<file path="src/rtl/alu_pkg.sv">
// Shared opcodes, instruction field positions and FSM state type
// for the ALU issue/retire controller.
package alu_pkg;

  localparam int XLEN   = 64;
  localparam int NREG   = 16;
  localparam int RIDX_W = 4;
  localparam int OP_W   = 6;

  localparam logic [3:0] R8 = 4'd8;

  localparam logic [OP_W-1:0] OP_ADD  = 6'd0;
  localparam logic [OP_W-1:0] OP_SUB  = 6'd1;
  localparam logic [OP_W-1:0] OP_SHL  = 6'd2;
  localparam logic [OP_W-1:0] OP_SHR  = 6'd3;
  localparam logic [OP_W-1:0] OP_MOV  = 6'd4;
  localparam logic [OP_W-1:0] OP_LDI  = 6'd5;
  localparam logic [OP_W-1:0] OP_ST6  = 6'd6;
  localparam logic [OP_W-1:0] OP_ST7  = 6'd7;
  localparam logic [OP_W-1:0] OP_EQ   = 6'd8;
  localparam logic [OP_W-1:0] OP_NE   = 6'd9;
  localparam logic [OP_W-1:0] OP_LT   = 6'd10;
  localparam logic [OP_W-1:0] OP_GT   = 6'd11;
  localparam logic [OP_W-1:0] OP_AND  = 6'd12;
  localparam logic [OP_W-1:0] OP_NAND = 6'd13;
  localparam logic [OP_W-1:0] OP_JMP  = 6'd14;
  localparam logic [OP_W-1:0] OP_JF   = 6'd15;
  localparam logic [OP_W-1:0] OP_MUL  = 6'd16;
  localparam logic [OP_W-1:0] OP_DIV  = 6'd17;
  localparam logic [OP_W-1:0] OP_HALT = 6'd63;

  localparam int F_OP_HI  = 63;
  localparam int F_OP_LO  = 58;
  localparam int F_RD_HI  = 57;
  localparam int F_RD_LO  = 54;
  localparam int F_RS_HI  = 53;
  localparam int F_RS_LO  = 50;
  localparam int F_HL     = 49;
  localparam int F_IMM_HI = 31;
  localparam int F_IMM_LO = 0;

  typedef enum logic [2:0] {
    S_FETCH,
    S_DECODE,
    S_EXEC,
    S_WB,
    S_STORE,
    S_HALT
  } state_t;

  typedef struct packed {
    logic [OP_W-1:0]   op;
    logic [RIDX_W-1:0] rd;
    logic [RIDX_W-1:0] rs;
    logic              hl;
    logic [31:0]       imm;
  } instr_t;

  function automatic logic is_wr(
    input logic [OP_W-1:0] op
  );
    return op inside {OP_ADD, OP_SUB, OP_SHL,
                      OP_SHR, OP_MOV, OP_LDI,
                      OP_MUL};
  endfunction

  function automatic logic is_flag(
    input logic [OP_W-1:0] op
  );
    return op inside {OP_EQ, OP_NE, OP_LT,
                      OP_GT, OP_AND, OP_NAND};
  endfunction

  function automatic logic is_jmp(
    input logic [OP_W-1:0] op
  );
    return op inside {OP_JMP, OP_JF};
  endfunction

  function automatic logic is_store(
    input logic [OP_W-1:0] op
  );
    return op inside {OP_ST6, OP_ST7};
  endfunction

endpackage

</file>
<file path="src/rtl/alu_regfile.sv">
// 16x64 register file: three async read ports (rd, rs, fixed R8)
// and one synchronous write port.
module alu_regfile
  import alu_pkg::*;
(
  input  logic              clock,
  input  logic              reset,
  input  logic [RIDX_W-1:0] ra_a,
  input  logic [RIDX_W-1:0] ra_b,
  output logic [XLEN-1:0]   rd_a,
  output logic [XLEN-1:0]   rd_b,
  output logic [XLEN-1:0]   rd_8,
  input  logic              we,
  input  logic [RIDX_W-1:0] wa,
  input  logic [XLEN-1:0]   wd
);

  logic [XLEN-1:0] mem [NREG];

  always_ff @(posedge clock) begin
    if (reset) begin
      for (int i = 0; i < NREG; i++) begin
        mem[i] <= '0;
      end
    end else if (we) begin
      mem[wa] <= wd;
    end
  end

  assign rd_a = mem[ra_a];
  assign rd_b = mem[ra_b];
  assign rd_8 = mem[R8];

endmodule

</file>
<file path="src/rtl/alu_issue_ctrl.sv">
// Non-pipelined issue/retire controller for the external ALU:
// fetch, decode/operand read, execute capture, write-back or store.
module alu_issue_ctrl
  import alu_pkg::*;
#(
  parameter int ADDR_W = 16
) (
  input  logic              clock,
  input  logic              reset,
  output logic              imem_req,
  output logic [ADDR_W-1:0] imem_addr,
  input  logic              imem_ack,
  input  logic [XLEN-1:0]   imem_data,
  output logic [XLEN-1:0]   alu_a,
  output logic [XLEN-1:0]   alu_b,
  output logic [XLEN-1:0]   alu_reg8,
  output logic [31:0]       alu_value,
  output logic              alu_highlow,
  output logic              alu_f1,
  output logic              alu_f2,
  output logic [OP_W-1:0]   alu_instr,
  input  logic [XLEN-1:0]   alu_c,
  input  logic              alu_f3,
  input  logic              alu_addrch,
  input  logic [XLEN-1:0]   alu_naddr,
  output logic              dmem_we,
  output logic [ADDR_W-1:0] dmem_addr,
  output logic [XLEN-1:0]   dmem_wdata,
  input  logic              dmem_ack,
  output logic [ADDR_W-1:0] pc,
  output logic              halted,
  output logic              err
);

  state_t st, st_d;

  logic              req_q, we_q;
  instr_t            ir;
  logic [ADDR_W-1:0] pc_q, pc_d;
  logic              f1, f2, f1_d, f2_d;
  logic              err_q, err_d;
  logic [XLEN-1:0]   c_q;
  logic              f3_q, ach_q;
  logic [ADDR_W-1:0] na_q;

  logic ir_ld, dec_ld, ex_ld;

  logic              rf_we;
  logic [XLEN-1:0]   rf_wd;
  logic [XLEN-1:0]   rv_a, rv_b, rv_8;

  logic unused_bits;
  assign unused_bits = ^{imem_data[48:32],
                         alu_naddr[XLEN-1:ADDR_W]};

  alu_regfile u_rf (
    .clock (clock),
    .reset (reset),
    .ra_a  (ir.rd),
    .ra_b  (ir.rs),
    .rd_a  (rv_a),
    .rd_b  (rv_b),
    .rd_8  (rv_8),
    .we    (rf_we),
    .wa    (ir.rd),
    .wd    (rf_wd)
  );

  always_comb begin
    st_d   = st;
    pc_d   = pc_q;
    f1_d   = f1;
    f2_d   = f2;
    err_d  = err_q;
    rf_we  = 1'b0;
    rf_wd  = c_q;
    ir_ld  = 1'b0;
    dec_ld = 1'b0;
    ex_ld  = 1'b0;
    unique case (st)
      S_FETCH: begin
        if (req_q && imem_ack) begin
          ir_ld = 1'b1;
          st_d  = S_DECODE;
        end
      end
      S_DECODE: begin
        dec_ld = 1'b1;
        st_d   = (ir.op == OP_HALT) ? S_HALT
                                    : S_EXEC;
      end
      S_EXEC: begin
        ex_ld = 1'b1;
        st_d  = is_store(ir.op) ? S_STORE : S_WB;
      end
      S_WB: begin
        st_d = S_FETCH;
        pc_d = pc_q + ADDR_W'(1);
        unique case (1'b1)
          is_wr(ir.op): rf_we = 1'b1;
          (ir.op == OP_DIV): begin
            rf_we = 1'b1;
            // divide by zero retires as 0
            if (alu_b == '0) begin
              rf_wd = '0;
              err_d = 1'b1;
            end
          end
          is_flag(ir.op): begin
            f2_d = f1;
            f1_d = f3_q;
          end
          is_jmp(ir.op): begin
            if (ach_q) pc_d = na_q;
          end
          default: ;
        endcase
      end
      S_STORE: begin
        if (we_q && dmem_ack) begin
          pc_d = pc_q + ADDR_W'(1);
          st_d = S_FETCH;
        end
      end
      S_HALT: ;
      default: st_d = S_FETCH;
    endcase
  end

  always_ff @(posedge clock) begin
    if (reset) begin
      st    <= S_FETCH;
      req_q <= 1'b0;
      we_q  <= 1'b0;
      pc_q  <= '0;
      f1    <= 1'b0;
      f2    <= 1'b0;
      err_q <= 1'b0;
      ir    <= '0;
      c_q   <= '0;
      f3_q  <= 1'b0;
      ach_q <= 1'b0;
      na_q  <= '0;
    end else begin
      st    <= st_d;
      req_q <= (st_d == S_FETCH);
      we_q  <= (st_d == S_STORE);
      pc_q  <= pc_d;
      f1    <= f1_d;
      f2    <= f2_d;
      err_q <= err_d;
      if (ir_ld) begin
        ir.op  <= imem_data[F_OP_HI:F_OP_LO];
        ir.rd  <= imem_data[F_RD_HI:F_RD_LO];
        ir.rs  <= imem_data[F_RS_HI:F_RS_LO];
        ir.hl  <= imem_data[F_HL];
        ir.imm <= imem_data[F_IMM_HI:F_IMM_LO];
      end
      if (ex_ld) begin
        c_q   <= alu_c;
        f3_q  <= alu_f3;
        ach_q <= alu_addrch;
        na_q  <= alu_naddr[ADDR_W-1:0];
      end
    end
  end

  // operands stay frozen from DECODE until the next DECODE
  always_ff @(posedge clock) begin
    if (reset) begin
      alu_a       <= '0;
      alu_b       <= '0;
      alu_reg8    <= '0;
      alu_value   <= '0;
      alu_highlow <= 1'b0;
      alu_f1      <= 1'b0;
      alu_f2      <= 1'b0;
      alu_instr   <= '0;
    end else if (dec_ld) begin
      alu_a       <= rv_a;
      alu_b       <= rv_b;
      alu_reg8    <= rv_8;
      alu_value   <= ir.imm;
      alu_highlow <= ir.hl;
      alu_f1      <= f1;
      alu_f2      <= f2;
      alu_instr   <= ir.op;
    end
  end

  assign imem_req   = req_q;
  assign imem_addr  = pc_q;
  assign dmem_we    = we_q;
  assign dmem_addr  = na_q;
  assign dmem_wdata = c_q;
  assign pc         = pc_q;
  assign halted     = (st == S_HALT);
  assign err        = err_q;

endmodule

</file>
<file path="config.mk">
export PLATFORM = ihp-sg13g2
export DESIGN_NAME = alu_issue_ctrl
export DESIGN_NICKNAME = d
export VERILOG_FILES = /design/src/rtl/alu_pkg.sv /design/src/rtl/alu_regfile.sv /design/src/rtl/alu_issue_ctrl.sv
export SDC_FILE = /design/constraint.sdc
export NUM_CORES = 2
export LEC_CHECK = 0
export BUFFER_PORTS_ARGS = -buffer_cell sg13g2_buf_2
export CAP_MARGIN = 20
export CORE_MARGIN = 22
export CORE_UTILIZATION = 40
export CTS_CLUSTER_SIZE = 6
export DETAILED_ROUTE_END_ITERATION = 16
export GPL_TIMING_DRIVEN = 1
export HOLD_SLACK_MARGIN = 0.02
export SKIP_CTS_REPAIR_TIMING = 1
export SLEW_MARGIN = 20
export SYNTH_ARGS = -nofsm -noshare
export SYNTH_HDL_FRONTEND = slang
export SYNTH_SLANG_ARGS = --single-unit
</file>
<file path="constraint.sdc">
create_clock -name clock -period 3.09 [get_ports clock]
set_clock_uncertainty 0.1 [all_clocks]
set_input_delay 0.309 -clock clock [delete_from_list [all_inputs] [get_ports clock]]
set_output_delay 0.309 -clock clock [all_outputs]
set_load 0.05 [all_outputs]
</file>
* After elaboration in Yosys (flattened, before gate mapping)
Memories as Yosys holds them, arrays and structs flattened. A register that Yosys moved wholly into a read port is not among the register bits.
Cells that the tools add are included.
** Cells by class
- Equality and inequality tests :: 25
- Add/sub/neg operators :: 1
- Reductions and logical operators :: 16
- Multiplexer cells :: 26
** Operator list (number)
- $mux W64 :: 4
- $logic_not A64 Y1 :: 1
- $reduce_or A64 Y1 :: 1
- $eq A6 B4 Y1 const B :: 8
- $mux W16 :: 3
- $pmux W16 S2 :: 1
- $eq A6 B3 Y1 const B :: 4
- $add A16 B1 Y16 const B :: 1
- $pmux W3 S5 :: 1
- $eq A6 B2 Y1 const B :: 2
- $eq A6 B5 Y1 const B :: 2
- $mux W1 :: 12
- $mux W3 :: 4
- $eq A3 B3 Y1 const B :: 3
- $reduce_bool A7 Y1 :: 1
- $eq A3 B2 Y1 const B :: 2
- $eq A6 B1 Y1 const B :: 1
- $eq A6 B6 Y1 const B :: 1
- $logic_not A3 Y1 :: 2
- $logic_not A6 Y1 :: 1
- $reduce_bool A2 Y1 :: 3
- $reduce_bool A6 Y1 :: 1
- $mux W4 :: 1
- $reduce_and A2 Y1 :: 2
- other kinds (5) :: 6
** Storage, ports and cells
- RAM bits :: 1024
- Memories kept :: 1
- Register bits :: 194
- Logic and storage cells :: 90
** Memory list
- u_rf.mem :: words 16, width 64, rd ports 3, clocked after Yosys merged registers in 3, wr ports 16, RTL line alu_regfile.sv:18 : logic [XLEN-1:0] mem [NREG];

* Longest topological paths before layout
- Word-level depth :: 10
- Depth in mapped cells :: 12
- Mapped depth without buffers :: 5

* Modules after synthesis
A second synthesis with hierarchy kept.
** Unflattened totals
- Cells, all modules :: 6459
- Area total of the unflattened synthesis :: 139875.0 µm²
** By module, submodules not included
- alu_regfile :: area an instance 108241.1 µm², instances 1, cells an instance 4554
- alu_issue_ctrl :: area an instance 31633.9 µm², instances 1, cells an instance 1905

* Worst setup path after synthesis
Ideal clock, no wire load.
- Path kind :: reg-to-reg
- Start :: register alu_b[18] (read register of u_rf.mem)
- End :: memory u_rf.mem[0][13]
- Period minus slack after synthesis :: 1.527 ns
- Cell stages (with the launch flop) :: 10
- Path buffers :: 4
- Arrival :: 1.305 ns
- Slack :: 1.563 ns
- Setup time :: 0.122 ns
- Data required time :: 2.868 ns
- Path through :: dfrbpq_1 > nor4_1 > and4_1 > nand4_1 > nor2_2 > buf_8 > buf_16 > buf_16 > buf_8 > o21ai_1
** RTL lines
- start, declared :: RTL line alu_issue_ctrl.sv:15 : output logic [XLEN-1:0] alu_b,
- end, declared :: RTL line alu_regfile.sv:18

==> flow_metrics.tcl <==
set metrics [dict create \
    synthDistinctLibCells 31 \
    vias_per_cell 6.712 \
    violations "fanout limit" \
    drv_cap 0 \
    min_delay_path_depth 3 \
    place.gp.congestion 0.5606 \
    grt_max_degree 17 \
    vdd_ir_drop_max_uv 17180 \
    wl_per_cell_microns 38.82 \
    metal2_length_mm 209.5 \
    area_delta_synth_final_pct 21.99 \
    yosys.area.top_type_share_pct 47.01 \
    postLayoutCoreUtil_pct 48.93 \
    slowest_stage "nand4_1" \
    post-synth-top-count-cell "nand2_1" \
    fp.dieH_microns 650.1 \
    num_io_pins 547 \
    worstSetupPathType "reg2reg" \
    io_buffers 481 \
    ys_warn_count 1 \
    drv_fanout 1 \
    hold_viol 0 \
    fin_area_sq_um 179300 \
    total_power_mw 52.25 \
    finalWirelength_mm 454.4 \
    grt_use_total_pct 13.16 \
    drive_gt1_share_pct 9.372 \
    relSlewSlack_pct 62.88 \
    num_tap_cells 0 \
    clock-sinks 1410 \
    grt_overflow 0 \
    yosys-top-cells-count "1688 x nand2_1, 1511 x o21ai_1, 1410 x dfrbpq_1, 1100 x nand3_1, 558 x a21oi_1" \
    power_density_nw_per_um2 291.5 \
    drv_slew 0 \
    htreeDepth 6 \
    cts_root_buf "buf_16" \
    placed_area_sq_um 161800 \
    crit_arrival_ns 2.79 \
    path_clk_slew_ns 0.02 \
    drt.antenna.violating_nets 0 \
    worst_setup_path_start_kind "flip-flop" \
    finalSetupViolations 0 \
    crit_chain "nand3b_1, nor3_2, buf_2, buf_1, nand4_1, buf_4, buf_1, nand3_1, o21ai_1" \
    grt_pass1_vias 74228 \
    fmax_mhz 388.4 \
    first_iter_violations 6414 \
    synth_area_sq_um 146900 \
    tightest_slew_ns 0.9308 \
    start_util_pct 40.11 \
    drt_pass1_iterations 8 \
    path_common_cell "buf_1" \
    post_synth_inst_count 8953 \
    die_w_microns 650.1 \
    vias 78573 \
    drcViolationCount 0 \
    status "complete, but fails checks" \
    reg2reg_depth 9 \
    cp_max_fo 8 \
    rsz0062_at_grt "false" \
    nNetsFinal 11884 \
    synth-seq-cells 1410 \
    place_hpwl_mm 349.3 \
    row_count 160 \
    numCtsBuffers 316 \
    dp.cells 11238 \
    die_area_sq_um 422600 \
    critical_path_required_ns 3.31 \
    tns_ns 0 \
    antenna_found_initial 3 \
    seq_area_frac_synth_pct 47.01 \
    cp-end-kind "flip-flop" \
    dr_wl_metal4_mm 35.53 \
    yosysTopAreaCell "dfrbpq_1" \
    core_sq_um 366400 \
    avgSynthCellArea_sq_um 16.41 \
    final.min_clock_period_ns 2.575 \
    clk_path_buf_depth 4 \
    fin_crit_sh_pct 83.32 \
    synth_area_leaders "dfrbpq_1 47%, o21ai_1 9.3%, nand2_1 8.3%" \
    min_path_type "in2reg" \
    leakagePower_nw 12730 \
    insertion_delay_ns 0.46 \
    tritoncts "built" \
    slowest_delay_ns 0.64 \
    final_cells 11706 \
    grt_pass1_wl_mm 634.5 \
    synth-main-ff-cell "dfrbpq_1" \
    route.metal3.wl_mm 207.6 \
]
## critical path, delay by kind of cell (launching register included)
kind                   cells  cell delay (ns)
AO/OA/AOI/OAI              1             0.05
buffers and inverters      4             0.84
flip-flops                 1             0.24
AND/OR/NAND/NOR            4             1.19
## where the power goes
part / internal, mW / switching [mW]
Combinational: 1.43 / 2.62
Clock: 15.8 / 7.01
Sequential: 25.1 / 0.203
## final timing paths
path	slack (ns)	start	end
max	0.52	st[1]	u_rf.mem[5][38]
min	0.13	reset	imem_addr[10]
max reg2reg	0.52	st[1]	u_rf.mem[5][38]
min reg2reg	0.19	ir[2]	alu_value[2]
## sequential cells by signal, indices dropped and copies added, names as in the netlist, 3 cells and up
signal and cells:
st 3, alu_value 32, ir 47, u_rf.mem 1024, alu_b 64, dmem_wdata 64, alu_reg8 64, alu_a 64
dmem_addr 16, imem_addr 16, alu_instr 6
## cells by family (layout without fill, tap and decap cells)
family / count (synthesis) / after routing / synth area share [%]
multiplexers: 581 / 581 / 10.68
other: 1 / 1411 / 0.004939
AO/OA/AOI/OAI: 2182 / 2182 / 13.83
buffers and inverters: 1065 / 2408 / 7.842
AND/OR/NAND/NOR: 3714 / 3714 / 20.63
flip-flops: 1410 / 1410 / 47.01
## cell type report
class	instances	area [sq um]
tie cells	1410	10230
flip-flops and latches	1410	69070
multi-input cells	6477	66330
fillers	20898	187100
inverters	10	54.43
diodes	1	5.443
clock buffers	337	15290
repair buffers	2061	18270
## per-layer routing
metal   track usage, %  vias up  share of wire [%]
Metal5         0.06570        -               0.39
Metal2           30.22    37448                 46
Metal3           21.94     4160                 46
Metal4           1.235      144                7.8
Metal1               -    36821                  -
## stage by stage
stage | worst slack [ns] | hold slack (ns)
finish | 0.5154 | 0.1257
global route | 0.3270 | 0.02145
CTS | 0.5030 | -0.2637
detailed placement | 0.5617 | 0.1814
global placement | 0.5935 | 0.1789
floorplan | 1.563 | 0.1733
## cells in the final DEF (no fill, tap or decap), drive strengths merged, types with 18 or more instances in the layout
master / instances
buf: 2268
nand2: 1688
o21ai: 1511
dfrbpq: 1410
tiehi: 1410
nand3: 1100
a21oi: 558
nor2: 333
mux2: 323
nand2b: 265
mux4: 258
dlygate4sd3: 130
nor3: 109
nor2b: 102
a221oi: 86
nand4: 43
a22oi: 21
nor4: 20
and4: 18
Note: power is estimated with default switching activity, not from simulation.
